==> src/rtl/psram_async_ctrl.sv <==
// Asynchronous-mode CellularRAM (PSRAM) controller with a single-outstanding req/ready port.
// Every output is registered; timing is set by the RD_WAIT, WR_WAIT and RECOVERY parameters.
module psram_async_ctrl #(
  parameter int unsigned ADDR_W   = 23,
  parameter int unsigned DATA_W   = 16,
  parameter int unsigned RD_WAIT  = 4,
  parameter int unsigned WR_WAIT  = 3,
  parameter int unsigned RECOVERY = 2
) (
  input  logic              clk,
  input  logic              rst,
  input  logic              req,
  input  logic              we,
  input  logic [ADDR_W-1:0] addr,
  input  logic [DATA_W-1:0] wdata,
  input  logic [1:0]        be,
  output logic              ready,
  output logic              rvalid,
  output logic [DATA_W-1:0] rdata,
  output logic              wdone,
  output logic [ADDR_W-1:0] mem_adr,
  input  logic [DATA_W-1:0] mem_dq_i,
  output logic [DATA_W-1:0] mem_dq_o,
  output logic              mem_dq_oe,
  output logic              ram_cs_n,
  output logic              mem_oe_n,
  output logic              mem_we_n,
  output logic              ram_ub_n,
  output logic              ram_lb_n,
  output logic              mem_adv_n,
  output logic              ram_cre,
  output logic              mem_clk
);

  typedef enum logic [2:0] {StIdle, StRdAcc, StWrAcc, StWrHold, StRecover} stateT;

  stateT             stateQ, stateD;
  logic [5:0]        cntQ, cntD;
  logic              readyQ, readyD, rvalidQ, rvalidD, wdoneQ, wdoneD;
  logic [DATA_W-1:0] rdataQ, rdataD, dqOQ, dqOD;
  logic [ADDR_W-1:0] adrQ, adrD;
  logic              dqOeQ, dqOeD, csNQ, csND, oeNQ, oeND, weNQ, weND, ubNQ, ubND, lbNQ, lbND;

  always_comb begin
    stateD  = stateQ;
    cntD    = cntQ;
    readyD  = readyQ;
    rvalidD = 1'b0;
    wdoneD  = 1'b0;
    rdataD  = rdataQ;
    adrD    = adrQ;
    dqOD    = dqOQ;
    dqOeD   = dqOeQ;
    csND    = csNQ;
    oeND    = oeNQ;
    weND    = weNQ;
    ubND    = ubNQ;
    lbND    = lbNQ;
    case (stateQ)
      StIdle: begin
        if (req) begin
          readyD = 1'b0;
          if (be == 2'b00) begin
            // No lanes enabled: complete without touching the bus, one extra recovery cycle
            stateD  = StRecover;
            cntD    = 6'(RECOVERY);
            rvalidD = ~we;
            wdoneD  = we;
            if (!we) rdataD = '0;
          end else begin
            adrD = addr;
            csND = 1'b0;
            ubND = ~be[1];
            lbND = ~be[0];
            if (we) begin
              stateD = StWrAcc;
              cntD   = 6'(WR_WAIT - 1);
              weND   = 1'b0;
              dqOeD  = 1'b1;
              dqOD   = wdata;
            end else begin
              stateD = StRdAcc;
              cntD   = 6'(RD_WAIT - 1);
              oeND   = 1'b0;
            end
          end
        end
      end
      StRdAcc: begin
        if (cntQ == 6'd0) begin
          rdataD  = mem_dq_i & {{8{~ubNQ}}, {8{~lbNQ}}};
          rvalidD = 1'b1;
          csND    = 1'b1;
          oeND    = 1'b1;
          ubND    = 1'b1;
          lbND    = 1'b1;
          stateD  = StRecover;
          cntD    = 6'(RECOVERY - 1);
        end else begin
          cntD = cntQ - 6'd1;
        end
      end
      StWrAcc: begin
        if (cntQ == 6'd0) begin
          weND   = 1'b1;
          stateD = StWrHold;
        end else begin
          cntD = cntQ - 6'd1;
        end
      end
      StWrHold: begin
        // WE_n already high; chip select, strobes and data were held one cycle for hold time
        csND   = 1'b1;
        ubND   = 1'b1;
        lbND   = 1'b1;
        dqOeD  = 1'b0;
        wdoneD = 1'b1;
        stateD = StRecover;
        cntD   = 6'(RECOVERY - 1);
      end
      StRecover: begin
        if (cntQ == 6'd0) begin
          stateD = StIdle;
          readyD = 1'b1;
        end else begin
          cntD = cntQ - 6'd1;
        end
      end
      default: begin
        stateD = StIdle;
        readyD = 1'b1;
      end
    endcase
  end

  always_ff @(posedge clk or posedge rst) begin
    if (rst) begin
      stateQ  <= StIdle;
      cntQ    <= '0;
      readyQ  <= 1'b1;
      rvalidQ <= 1'b0;
      wdoneQ  <= 1'b0;
      rdataQ  <= '0;
      adrQ    <= '0;
      dqOQ    <= '0;
      dqOeQ   <= 1'b0;
      csNQ    <= 1'b1;
      oeNQ    <= 1'b1;
      weNQ    <= 1'b1;
      ubNQ    <= 1'b1;
      lbNQ    <= 1'b1;
    end else begin
      stateQ  <= stateD;
      cntQ    <= cntD;
      readyQ  <= readyD;
      rvalidQ <= rvalidD;
      wdoneQ  <= wdoneD;
      rdataQ  <= rdataD;
      adrQ    <= adrD;
      dqOQ    <= dqOD;
      dqOeQ   <= dqOeD;
      csNQ    <= csND;
      oeNQ    <= oeND;
      weNQ    <= weND;
      ubNQ    <= ubND;
      lbNQ    <= lbND;
    end
  end

  assign ready     = readyQ;
  assign rvalid    = rvalidQ;
  assign wdone     = wdoneQ;
  assign rdata     = rdataQ;
  assign mem_adr   = adrQ;
  assign mem_dq_o  = dqOQ;
  assign mem_dq_oe = dqOeQ;
  assign ram_cs_n  = csNQ;
  assign mem_oe_n  = oeNQ;
  assign mem_we_n  = weNQ;
  assign ram_ub_n  = ubNQ;
  assign ram_lb_n  = lbNQ;
  assign mem_adv_n = 1'b0;
  assign ram_cre   = 1'b0;
  assign mem_clk   = 1'b0;

endmodule

==> config.mk <==
export PLATFORM = ihp-sg13g2
export DESIGN_NAME = psram_async_ctrl
export DESIGN_NICKNAME = d
export VERILOG_FILES = /design/src/rtl/psram_async_ctrl.sv
export SDC_FILE = /design/constraint.sdc
export NUM_CORES = 1
export LEC_CHECK = 0
export BUFFER_PORTS_ARGS = -buffer_cell sg13g2_buf_2
export CORE_ASPECT_RATIO = 0.7
export CORE_UTILIZATION = 50
export CTS_CLUSTER_SIZE = 5
export DETAILED_ROUTE_END_ITERATION = 10
export PLACE_DENSITY = 0.81
export SLEW_MARGIN = 20
export SYNTH_ARGS = -nofsm -noshare
export SYNTH_HDL_FRONTEND = slang
export SYNTH_SLANG_ARGS = --single-unit
==> constraint.sdc <==
create_clock -name clk -period 1.7 [get_ports clk]
set_input_delay 0.085 -clock clk [delete_from_list [all_inputs] [get_ports clk]]
set_output_delay 0.085 -clock clk [all_outputs]
set_load 0.05 [all_outputs]
# ---- Yosys cells after proc, flatten, opt, wreduce, memory -nomap -nowiden
# Cells that the tools add are included.
dict set report word_totals {
  regBits 73
  inputBits 61
  out_inout_bits 67
  word_cells 105
}
dict set report classes {
  addsub 1
  eq_ne 13
  muxes 49
  bitwise 8
  n_reduce_logical 20
}
# cell count
set ops {}
lappend ops {{$mux 16} 4}
lappend ops {{$pmux 16 s2} 1}
lappend ops {{$mux 1} 24}
lappend ops {{$pmux 6 s4} 1}
lappend ops {{$mux 6} 3}
lappend ops {{$ne 2x2->1 const B} 9}
lappend ops {{$and 16x16->16} 1}
lappend ops {{$reduce_and 4->1} 4}
lappend ops {{$mux 3} 5}
lappend ops {{$pmux 3 s5} 1}
lappend ops {{$reduce_and 5->1} 3}
lappend ops {{$pmux 1 s3} 4}
lappend ops {{$pmux 1 s2} 5}
lappend ops {{$reduce_and 3->1} 3}
lappend ops {{$not 1->1} 7}
lappend ops {{$eq 3x2->1 const B} 2}
lappend ops {{$logic_not 6->1} 1}
lappend ops {{$reduce_bool 2->1} 3}
lappend ops {{$sub 6x1->6 const B} 1}
lappend ops {{$reduce_bool 4->1} 1}
lappend ops {{$eq 3x1->1 const B} 1}
lappend ops {{$eq 3x3->1 const B} 1}
lappend ops {{$logic_not 3->1} 1}
lappend ops {{$reduce_bool 3->1} 1}
lappend ops {{other kinds (4)} 4}

# ---- Longest topological paths before layout
# Gate-level depths: netlist of the first run.
dict set report depth {
  depth_word 4
  ltp_mapped 6
  mapped_depth_nobuf 4
}

# ---- Worst setup path before layout of the first run
# OpenSTA, ideal clock, no wires.
dict set report synth_path {
  path_kind {reg-to-reg}
  from {register cntQ[0]}
  to {register rdataQ[5], in the netlist rdata[5]}
  setup_ns 0.123
  arrival_ns 1.117
  t_required_ns 1.577
  setup_slack_ns 0.460
  path_stages_with_launch 6
  n_path_buf 1
  period_less_slack_ns 1.240
  cell_sequence {dfrbpq_1 nor4_2 nand3_1 a21oi_2 buf_8 mux2_1}
}
dict set report synth_between {
  elab_chain_cells 3
}
# item line_no
set synth_lines {}
lappend synth_lines {{from (decl)} 38} ;# logic [5:0] cntQ, cntD;
lappend synth_lines {{from (signal assigned)} 154} ;# cntQ <= cntD;
lappend synth_lines {{$logic_not 6->1} 90} ;# if (cntQ == 6'd0) begin
lappend synth_lines {{$ne 2x2->1 (no line)} --}
lappend synth_lines {{$reduce_and 5->1 (no line)} --}
lappend synth_lines {{to (signal assigned)} 158} ;# rdataQ <= rdataD;
lappend synth_lines {{to (decl)} 40} ;# logic [DATA_W-1:0] rdataQ, rdataD, dqOQ, dqOD;
# No other way between the ends.
# A chain may end at the register's enable or synchronous reset.

# ---- Worst setup path in the final report of the first run
dict set report layout_path {
  from {register stateQ[1]}
  to {register ubNQ, in the netlist ram_ub_n}
}
dict set report layout_between {
  elab_chain_cells 3
  word_cells_on_any_way 9
  cone_classes {eq/ne (5); mux (1); reduce/logical (3)}
}
# item line_no
set layout_lines {}
lappend layout_lines {{from (decl)} 37} ;# stateT stateQ, stateD;
lappend layout_lines {{from (signal assigned)} 138} ;# stateQ <= StIdle;
lappend layout_lines {{from (signal assigned)} 153} ;# stateQ <= stateD;
lappend layout_lines {{$eq 3x1->1 (tied with other cells)} 59} ;# case (stateQ)
lappend layout_lines {{$ne 2x2->1 (no line) or $reduce_bool 3->1 (tied branches)} --}
lappend layout_lines {{$reduce_and 4->1 (no line)} --}
lappend layout_lines {{to (signal assigned)} 165} ;# ubNQ <= ubND;
lappend layout_lines {{to (decl)} 42} ;# logic dqOeQ, dqOeD, csNQ, csND, oeNQ, oeND, weNQ, weND, ubNQ, ubND, lbNQ, lbND;
# Several ways; a longest one is shown, not always the timed one.

==> results of run 1 <==
==> state kept, by name, indices dropped and copies added (netlist names) <==
signal / count
mem_adr: 23
mem_oe_n: 1
cntQ: 6
mem_we_n: 1
rdata: 16
wdone: 1
ram_cs_n: 1
ram_ub_n: 1
ready: 1
ram_lb_n: 1
rvalid: 1
mem_dq_o: 16
stateQ: 3
mem_dq_oe: 1
==> power by group <==
part / switching (mW) / internal [mW]
clock: 0.471 / 0.720
sequential: 0.308 / 3.41
combinational: 2.04 / 1.14
total: 2.82 / 5.27
==> cells by family (layout without fill, tap and decap cells) <==
kind of cell	Yosys count	after routing	share of synthesized area [%]
mux	50	50	15.35
flops	73	73	60.52
compound gates	42	42	7.456
buf+inv	34	251	3.992
other cells	1	3	0.1228
xor+xnor	1	1	0.2456
simple gates	79	79	12.31
==> worst max-delay path by stage <==
stage / slack (ns) / end / startpoint
after floorplan: 0.14 / cntQ[0] / rst
after global placement: 0.37 / rdata[14] / cntQ[0]
after detailed placement: 0.30 / rdata[8] / cntQ[0]
after CTS: 0.22 / ram_ub_n / stateQ[1]
after global routing: 0.1 / ram_ub_n / stateQ[1]
final: 0.20 / ram_ub_n / stateQ[1]
==> cell type report <==
cell class	instances	area share [%]
Sequential cell	73	42.43
Timing Repair Buffer	207	26.11
Multi-Input combinational cell	172	24.80
Clock inverter	7	0.4521
Inverter	20	1.292
Tie cell	3	0.2583
Clock buffer	17	4.650
==> layout by cell type, fill, tap and decap left out <==
cell type,n
and4_1,1
nor2_2,1
nor2_1,10
a21oi_1,10
nor4_1,2
inv_1,27
or4_1,2
xnor2_1,1
nor3_2,1
and2_1,16
nor3_1,7
nor4_2,1
a221oi_1,7
dlygate4sd3_1,52
nand2b_1,5
tielo,3
dfrbpq_1,73
nor2b_1,3
o21ai_1,15
mux2_1,50
a22oi_1,9
buf_4,1
nand4_1,1
nand3_1,8
or2_1,7
buf_8,16
nand2_1,12
buf_1,30
buf_2,125
a21oi_2,1
nand3b_1,2
==> per-stage QoR <==
stage	power, mW	cell area [um^2]	worst slack [ns]	cells
after floorplan	5.860	5924	0.1360	282
after global placement	6.726	7149	0.3651	423
after detailed placement	6.788	7149	0.3010	423
after CTS	8.078	8395	0.2216	497
after global routing	8.444	8428	0.09823	499
final	8.094	8428	0.1977	499
==> routing by layer <==
layer	wire length, um	vias up	share of wire (%)	global-route usage (%)
Metal5	37	-	0.26	0
Metal4	302	3	2.1	0
Metal3	6465	63	45	14.98
Metal2	7426	1326	52	23.03
Metal1	-	1462	-	-
==> worst max-delay path, delay by kind of cell (launching register included) <==
kind | cells | cell delay, ns
flops | 1 | 0.22
compound gates | 2 | 0.25
simple gates | 1 | 0.10
buf+inv | 4 | 0.81
==> impl_metrics.yaml, run 1 <==
cells_and_area:
  utilization_pct: 74.80
  fillerInstances: 424
  register_area_mm2: 0.003576
  drive_above_1_share_pct: 29.26
  final_nets: 555
  multi_input_area_mm2: 0.002090
  num_antenna_cells: 0
  synthToLayoutAreaGrowth_pct: 42.62
clocking:
  root_buffer: "buf_4"
  cts-buffers-inserted: 17
  cts_resized: 0
  insertion_delay_ns: 0.33
  htreeDepth: 4
  cts.path.max_buffers: 2
  cts_hold_buf: 50
  path_clk_slew_ns: 0.03
  cts_tree: "done"
  postCtsSetupRepairBufs: 0
  cts.sinks: 73
timing:
  hold_viol: 0
  post-route-period-util_pct: 88.37
  worst_hold_slack_ns: 0.01711
  grt_setup_unrepaired: "false"
  max_freq_mhz: 665.7
  worst_pin_slew_ns: 0.3001
  drv_slew: 0
  relSlewSlack_pct: 88.03
  drv_fanout: 1
  setup_violations: 0
  layout_min_cycle_time_ns: 1.502
  finClkSkew_ns: 0.005258
  fin_tns_setup_ns: 0
synth:
  syn_avg_cell_area_um2: 21.11
  synth_ff_type: "dfrbpq_1"
  yosys-top-cells-area: "dfrbpq_1 61%, mux2_1 15%, and2_1 2.5%, o21ai_1 2.3%, inv_1 1.8%"
  synth.top_cell.area_share_pct: 60.52
  netlist_area_mm2: 0.005910
  yosys.area.top_type: "dfrbpq_1"
  synth.distinct_cells: 30
  ys_ff_latch: 73
  syn_inst: 280
  synthTopCellsByCount: "73 x dfrbpq_1, 50 x mux2_1, 20 x inv_1, 16 x and2_1, 15 x o21ai_1"
  yosys_warnings: 1
  yosysSeqAreaShare_pct: 60.52
  synth_most_common_cell: "dfrbpq_1"
die:
  start_util_pct: 52.45
  ios: 128
  die_width_um: 164.9
  fp.coreArea_mm2: 0.01127
  rows: 23
  dieArea_mm2: 0.02078
  taps: 0
  die_y_um: 126.0
pwr:
  power_density_mw_per_mm2: 960.4
  leakage_nw: 260.5
  vdd_ir_drop_max_mv: 12.87
route:
  wl_per_cell_um: 28.52
  viasPerCell: 5.719
  dr.pass1.iters: 4
  drc: 0
  wirelength_mm: 14.23
  drt_iter0_drc: 291
  num_vias: 2854
  antenna_left: 0
run_status:
  status: "finished, violations left"
  violations: "max-fanout violations"
worst_setup_path:
  cp.arrival_ns: 1.71
  reg2regPathDepth: 7
  ff2ff_setup_slack_ns: 0.20
  cpPeakStageDelay_ns: 0.38
  crit_required_ns: 1.91
  start_kind: "flop"
  reg2reg_from: "stateQ[1]"
  cp-end-kind: "flop"
  r2r-end: "ram_ub_n"
  critPathKind: "flop to flop"
  crit_chain: "buf_1, buf_1, inv_1, o21ai_1, a221oi_1, nand2b_1, dlygate4sd3_1"
  crit_fanout: 6
  cpMostUsedCell: "buf_1"
  worst_path_max_delay_cell: "dlygate4sd3_1"
grt:
  grt_pass1_vias: 3074
  overflow: 0
  track_usage_pct: 9.302
  grt_pass1_wl_mm: 21.63
  antenna_found_initial: 0
  grt_start_max_net_pins: 17
place:
  hpwlAfterDp_mm: 10.16
  portBuffers: 124
  gp_congestion: 0.5318
hold_path:
  min_from: "mem_dq_i[11]"
  whs_endpoint: "rdata[11]"
  hp-class: "input pin to flop"
  hold_depth: 3
run:
  maxCapViolCount: 0
No activity file was read; power rests on OpenSTA's default activity.
==> inputs of run 2 (changes only) <==
- CORE_MARGIN: default -> 18
==> run 2 against run 1 <==
Compared with the run above: the run still ends with max-fanout violations unresolved; largest cell class unchanged; final area up 1.3%; final cell count up 1.2%; clock-buffer cell count unchanged; hold slack improved by 0.0011 ns; clock skew rose by 0.0040 ns; first-iteration DRC count shrank 17%; die area rose by 1.4%; flip-flop and latch count unchanged; sequential share of layout area down 0.54 points; total power grew 1.2%.
==> impl_metrics.yaml, run 2 (synthesis results as in run 1) <==
worst_setup_path:
  crit_fanout: 8
  crit_chain: "or4_1, o21ai_1, a221oi_1, nand2b_1, dlygate4sd3_1"
  cp.arrival_ns: 1.69
  worst_path_max_delay_cell: "dlygate4sd3_1"
  start_kind: "flop"
  reg2regPathDepth: 5
  cpPeakStageDelay_ns: 0.37
  critPathKind: "flop to flop"
  cp-end-kind: "flop"
  crit_required_ns: 1.91
place:
  portBuffers: 124
  dp_cells: 422
  hpwlAfterDp_mm: 10.41
  gp_congestion: 0.5831
cells_and_area:
  synthToLayoutAreaGrowth_pct: 44.46
  multi_input_area_mm2: 0.002090
  register_area_mm2: 0.003576
  utilization_pct: 75.76
  num_antenna_cells: 0
  final_cell_mix: "126 x buf_2, 73 x dfrbpq_1, 59 x dlygate4sd3_1, 50 x mux2_1, 28 x buf_1"
  stdcell_count: 505
  final_nets: 561
  largest_reg_flops: 23
  drive_above_1_share_pct: 29.11
  fillerInstances: 435
  layout_commonest_cell: "buf_2"
clocking:
  root_buffer: "buf_4"
  cts.path.max_buffers: 2
  cts.sinks: 73
  htreeDepth: 4
  insertion_delay_ns: 0.33
  cts-buffers-inserted: 17
  path_clk_slew_ns: 0.03
  cts_tree: "done"
timing:
  drv_slew: 0
  layout_min_cycle_time_ns: 1.479
  max_freq_mhz: 676.3
  drv_fanout: 1
  grt_setup_unrepaired: "false"
  finClkSkew_ns: 0.009220
  hold_viol: 0
  post-route-period-util_pct: 86.98
  worst_pin_slew_ns: 0.2943
  relSlewSlack_pct: 88.26
  setup_violations: 0
  fin_tns_setup_ns: 0
route:
  antenna_left: 0
  wl_per_cell_um: 30.97
  dr.pass1.iters: 4
  viasPerCell: 6.071
  drt_iter0_drc: 241
  wirelength_mm: 15.64
  num_vias: 3066
  drc: 0
die:
  ios: 128
  start_util_pct: 52.45
  dieArea_mm2: 0.02107
  die_y_um: 127.0
  rows: 23
  die_width_um: 165.9
  taps: 0
  fp.coreArea_mm2: 0.01127
grt:
  grt_start_max_net_pins: 17
  antenna_found_initial: 0
  overflow: 0
  grt_pass1_wl_mm: 22.38
  grt_pass1_vias: 3058
  track_usage_pct: 9.634
run:
  maxCapViolCount: 0
hold_path:
  hp-class: "input pin to flop"
  hold_depth: 3
pwr:
  leakage_nw: 253.0
  vdd_ir_drop_max_mv: 15.11
  power_density_mw_per_mm2: 959.7
  power_mw: 8.192
run_status:
  status: "finished, violations left"
  violations: "max-fanout violations"
## run 2: changes by cell type in the layout (fill, tap and decap cells not counted)
cell           change
dlygate4sd3_1      +7
buf_1              -2
buf_2              +1
## run 2: routing by layer
metal / vias up / track usage (%) / wire (um)
Metal5: - / 0 / 8
Metal3: 119 / 15.49 / 6881
Metal1: 1480 / - / -
Metal2: 1464 / 23.72 / 7815
Metal4: 3 / 0.5595 / 936
## run 2: power breakdown
part           total [mW]  internal, mW  switching, mW
sequential           3.74          3.41          0.336
combinational        3.24          1.15           2.09
clock                1.20         0.721          0.482
total                8.19          5.28           2.91
## run 2: worst max-delay path, delay by kind of cell (launching register included)
family,cells,cell delay (ns)
AO/OA/AOI/OAI,2,0.36
buffers and inverters,1,0.37
flip-flops,1,0.26
AND/OR/NAND/NOR,2,0.38
## run 2: what timing repair did
action | in CTS | in global routing
hold buffers | 50 | 9
setup buffers | 0 | 0
resized for setup | 0 | 0
hold endpoints to repair | 48 | 9
## run 2: path summary, 6_finish.rpt
| path | startpoint | endpoint | slack (ns) |
|---|---|---|---|
| max in group asynchronous | rst | stateQ[0] | 1.17 |
| min | mem_dq_i[9] | rdata[9] | 0.02 |
| min in group asynchronous | rst | mem_dq_o[13] | 0.07 |
| max reg2reg | cntQ[0] | ram_lb_n | 0.22 |
| max | cntQ[0] | ram_lb_n | 0.22 |
| min reg2reg | cntQ[5] | cntQ[5] | 0.30 |
## run 2: cell type report
type | count | area share, %
Clock buffer | 17 | 4.591
Clock inverter | 7 | 0.4463
Tie cell | 3 | 0.2550
Inverter | 20 | 1.275
Sequential cell | 73 | 41.89
Multi-Input combinational cell | 172 | 24.48
Timing Repair Buffer | 213 | 27.06
## run 2: stage by stage
stage	setup WS (ns)	hold WS [ns]	area (um^2)
2_1_floorplan	0.1360	0.1806	5924
3_3_place_gp	0.3787	0.2473	7143
3_5_place_dp	0.3550	0.2536	7143
4_1_cts	0.2556	0.003096	8390
5_1_grt	0.1551	0.001437	8537
6_report	0.2213	0.01826	8537
==> inputs of run 3 (changes only) <==
- REMOVE_ABC_BUFFERS: default -> 1
==> run 3 against run 2 <==
Compared with the run above: critical endpoint unchanged; highest routed layer is now Metal4; combinational power fell by 1%; largest cell class unchanged; the run still ends with max-fanout violations unresolved; flip-flop and latch count did not move; utilization shrank 0.63 points.
==> impl_metrics.yaml, run 3 (synthesis results as in run 1) <==
worst_setup_path:
  r2r-end: "ram_lb_n"
  crit_required_ns: 1.91
  reg2regPathDepth: 5
  ff2ff_setup_slack_ns: 0.28
  worst_path_max_delay_cell: "dlygate4sd3_1"
  reg2reg_from: "cntQ[0]"
  crit_chain: "or4_1, o21ai_1, a221oi_1, nand2b_1, dlygate4sd3_1"
  cp-end-kind: "flop"
  critPathKind: "flop to flop"
  start_kind: "flop"
  cp.arrival_ns: 1.64
  cpPeakStageDelay_ns: 0.37
  crit_fanout: 8
hold_path:
  hold_depth: 3
  min_from: "mem_dq_i[11]"
  hp-class: "input pin to flop"
  whs_endpoint: "rdata[11]"
clocking:
  cts.sinks: 73
  cts_resized: 0
  cts_hold_buf: 50
  htreeDepth: 4
  cts.path.max_buffers: 2
  insertion_delay_ns: 0.33
  path_clk_slew_ns: 0.03
  cts_tree: "done"
  cts-buffers-inserted: 17
  root_buffer: "buf_4"
  postCtsSetupRepairBufs: 0
grt:
  antenna_found_initial: 0
  overflow: 0
  track_usage_pct: 9.312
  grt_start_max_net_pins: 17
  grt_pass1_wl_mm: 22.31
  grt_pass1_vias: 3127
cells_and_area:
  largest_reg_flops: 23
  synthToLayoutAreaGrowth_pct: 43.26
  drive_above_1_share_pct: 29.03
  final_nets: 559
  layout_commonest_cell: "buf_2"
  stdcell_count: 503
  num_antenna_cells: 0
  final_cell_mix: "125 x buf_2, 73 x dfrbpq_1, 53 x dlygate4sd3_1, 50 x mux2_1, 33 x buf_1"
  fillerInstances: 441
timing:
  grt_setup_unrepaired: "false"
  drv_fanout: 1
  hold_viol: 0
  post-route-period-util_pct: 83.80
  finClkSkew_ns: 0.005119
  relSlewSlack_pct: 88.74
  layout_min_cycle_time_ns: 1.425
  drv_slew: 0
  worst_hold_slack_ns: 0.01789
  max_freq_mhz: 702.0
  setup_violations: 0
  worst_pin_slew_ns: 0.2824
pwr:
  power_density_mw_per_mm2: 958.1
  leakage_nw: 254.2
  vdd_ir_drop_max_mv: 13.62
  power_mw: 8.111
route:
  wirelength_mm: 14.37
  wl_per_cell_um: 28.57
  num_vias: 2889
  antenna_left: 0
  metal2_length_mm: 7.585
  wl_metal4_um: 364
  routed-wl-metal3_mm: 6.420
  dr.pass1.iters: 4
  drt_iter0_drc: 263
  viasPerCell: 5.744
  drc: 0
die:
  ios: 128
  start_util_pct: 52.45
  die_width_um: 165.9
  die_y_um: 127.0
  dieArea_mm2: 0.02107
  fp.coreArea_mm2: 0.01127
  rows: 23
  taps: 0
run_status:
  violations: "max-fanout violations"
  status: "finished, violations left"
place:
  portBuffers: 124
  gp_congestion: 0.5721
  hpwlAfterDp_mm: 10.05
  dp_cells: 426
run:
  maxCapViolCount: 0
run 3: how the worst max path moves through the flow:
stage	from	end	depth (start not counted)
floorplan	stateQ[0]	mem_dq_o[0]	4
global placement	stateQ[0]	rdata[11]	5
detailed placement	stateQ[2]	mem_adr[17]	6
CTS	cntQ[0]	ram_lb_n	5
global route	cntQ[0]	ram_lb_n	5
finish	cntQ[0]	ram_lb_n	5
run 3: stage by stage:
step | setup TNS, ns | setup WS, ns | area [um^2] | utilization [%]
after global routing | 0 | 0.1918 | 8466 | 75.14
final | 0 | 0.2755 | 8466 | 75.14
after CTS | 0 | 0.2923 | 8417 | 74.70
after global placement | 0 | 0.3726 | 7171 | 63.64
after detailed placement | 0 | 0.3198 | 7171 | 63.64
after floorplan | -8.978 | -0.5042 | 5797 | -
run 3: where the power goes:
group,switching (mW),internal (mW)
logic,2.05,1.15
clock network,0.482,0.721
registers,0.305,3.41
run 3: worst max-delay path, delay by kind of cell, from the launching register on:
family,cells,cell delay [ns]
and+or+nand+nor,2,0.36
buffers and inverters,1,0.37
AOI/OAI and AO/OA,2,0.34
DFF,1,0.24
run 3: cell type report:
cell class,count,area [um^2],area share [%]
sequential,73,3576,42.24
clock buffer,17,391.9,4.629
clock inverter,7,38.10,0.4501
timing repair buffer,211,2239,26.45
tie,3,21.77,0.2572
inverter,20,108.9,1.286
multi-input combinational,172,2090,24.69
run 3: per-layer routing:
metal / share of wire [%] / up-vias / track usage (%)
Metal5: 0 / - / 0
Metal4: 2.5 / 0 / 0.2238
Metal3: 45 / 70 / 14.97
Metal2: 53 / 1340 / 23.25
Metal1: - / 1479 / -
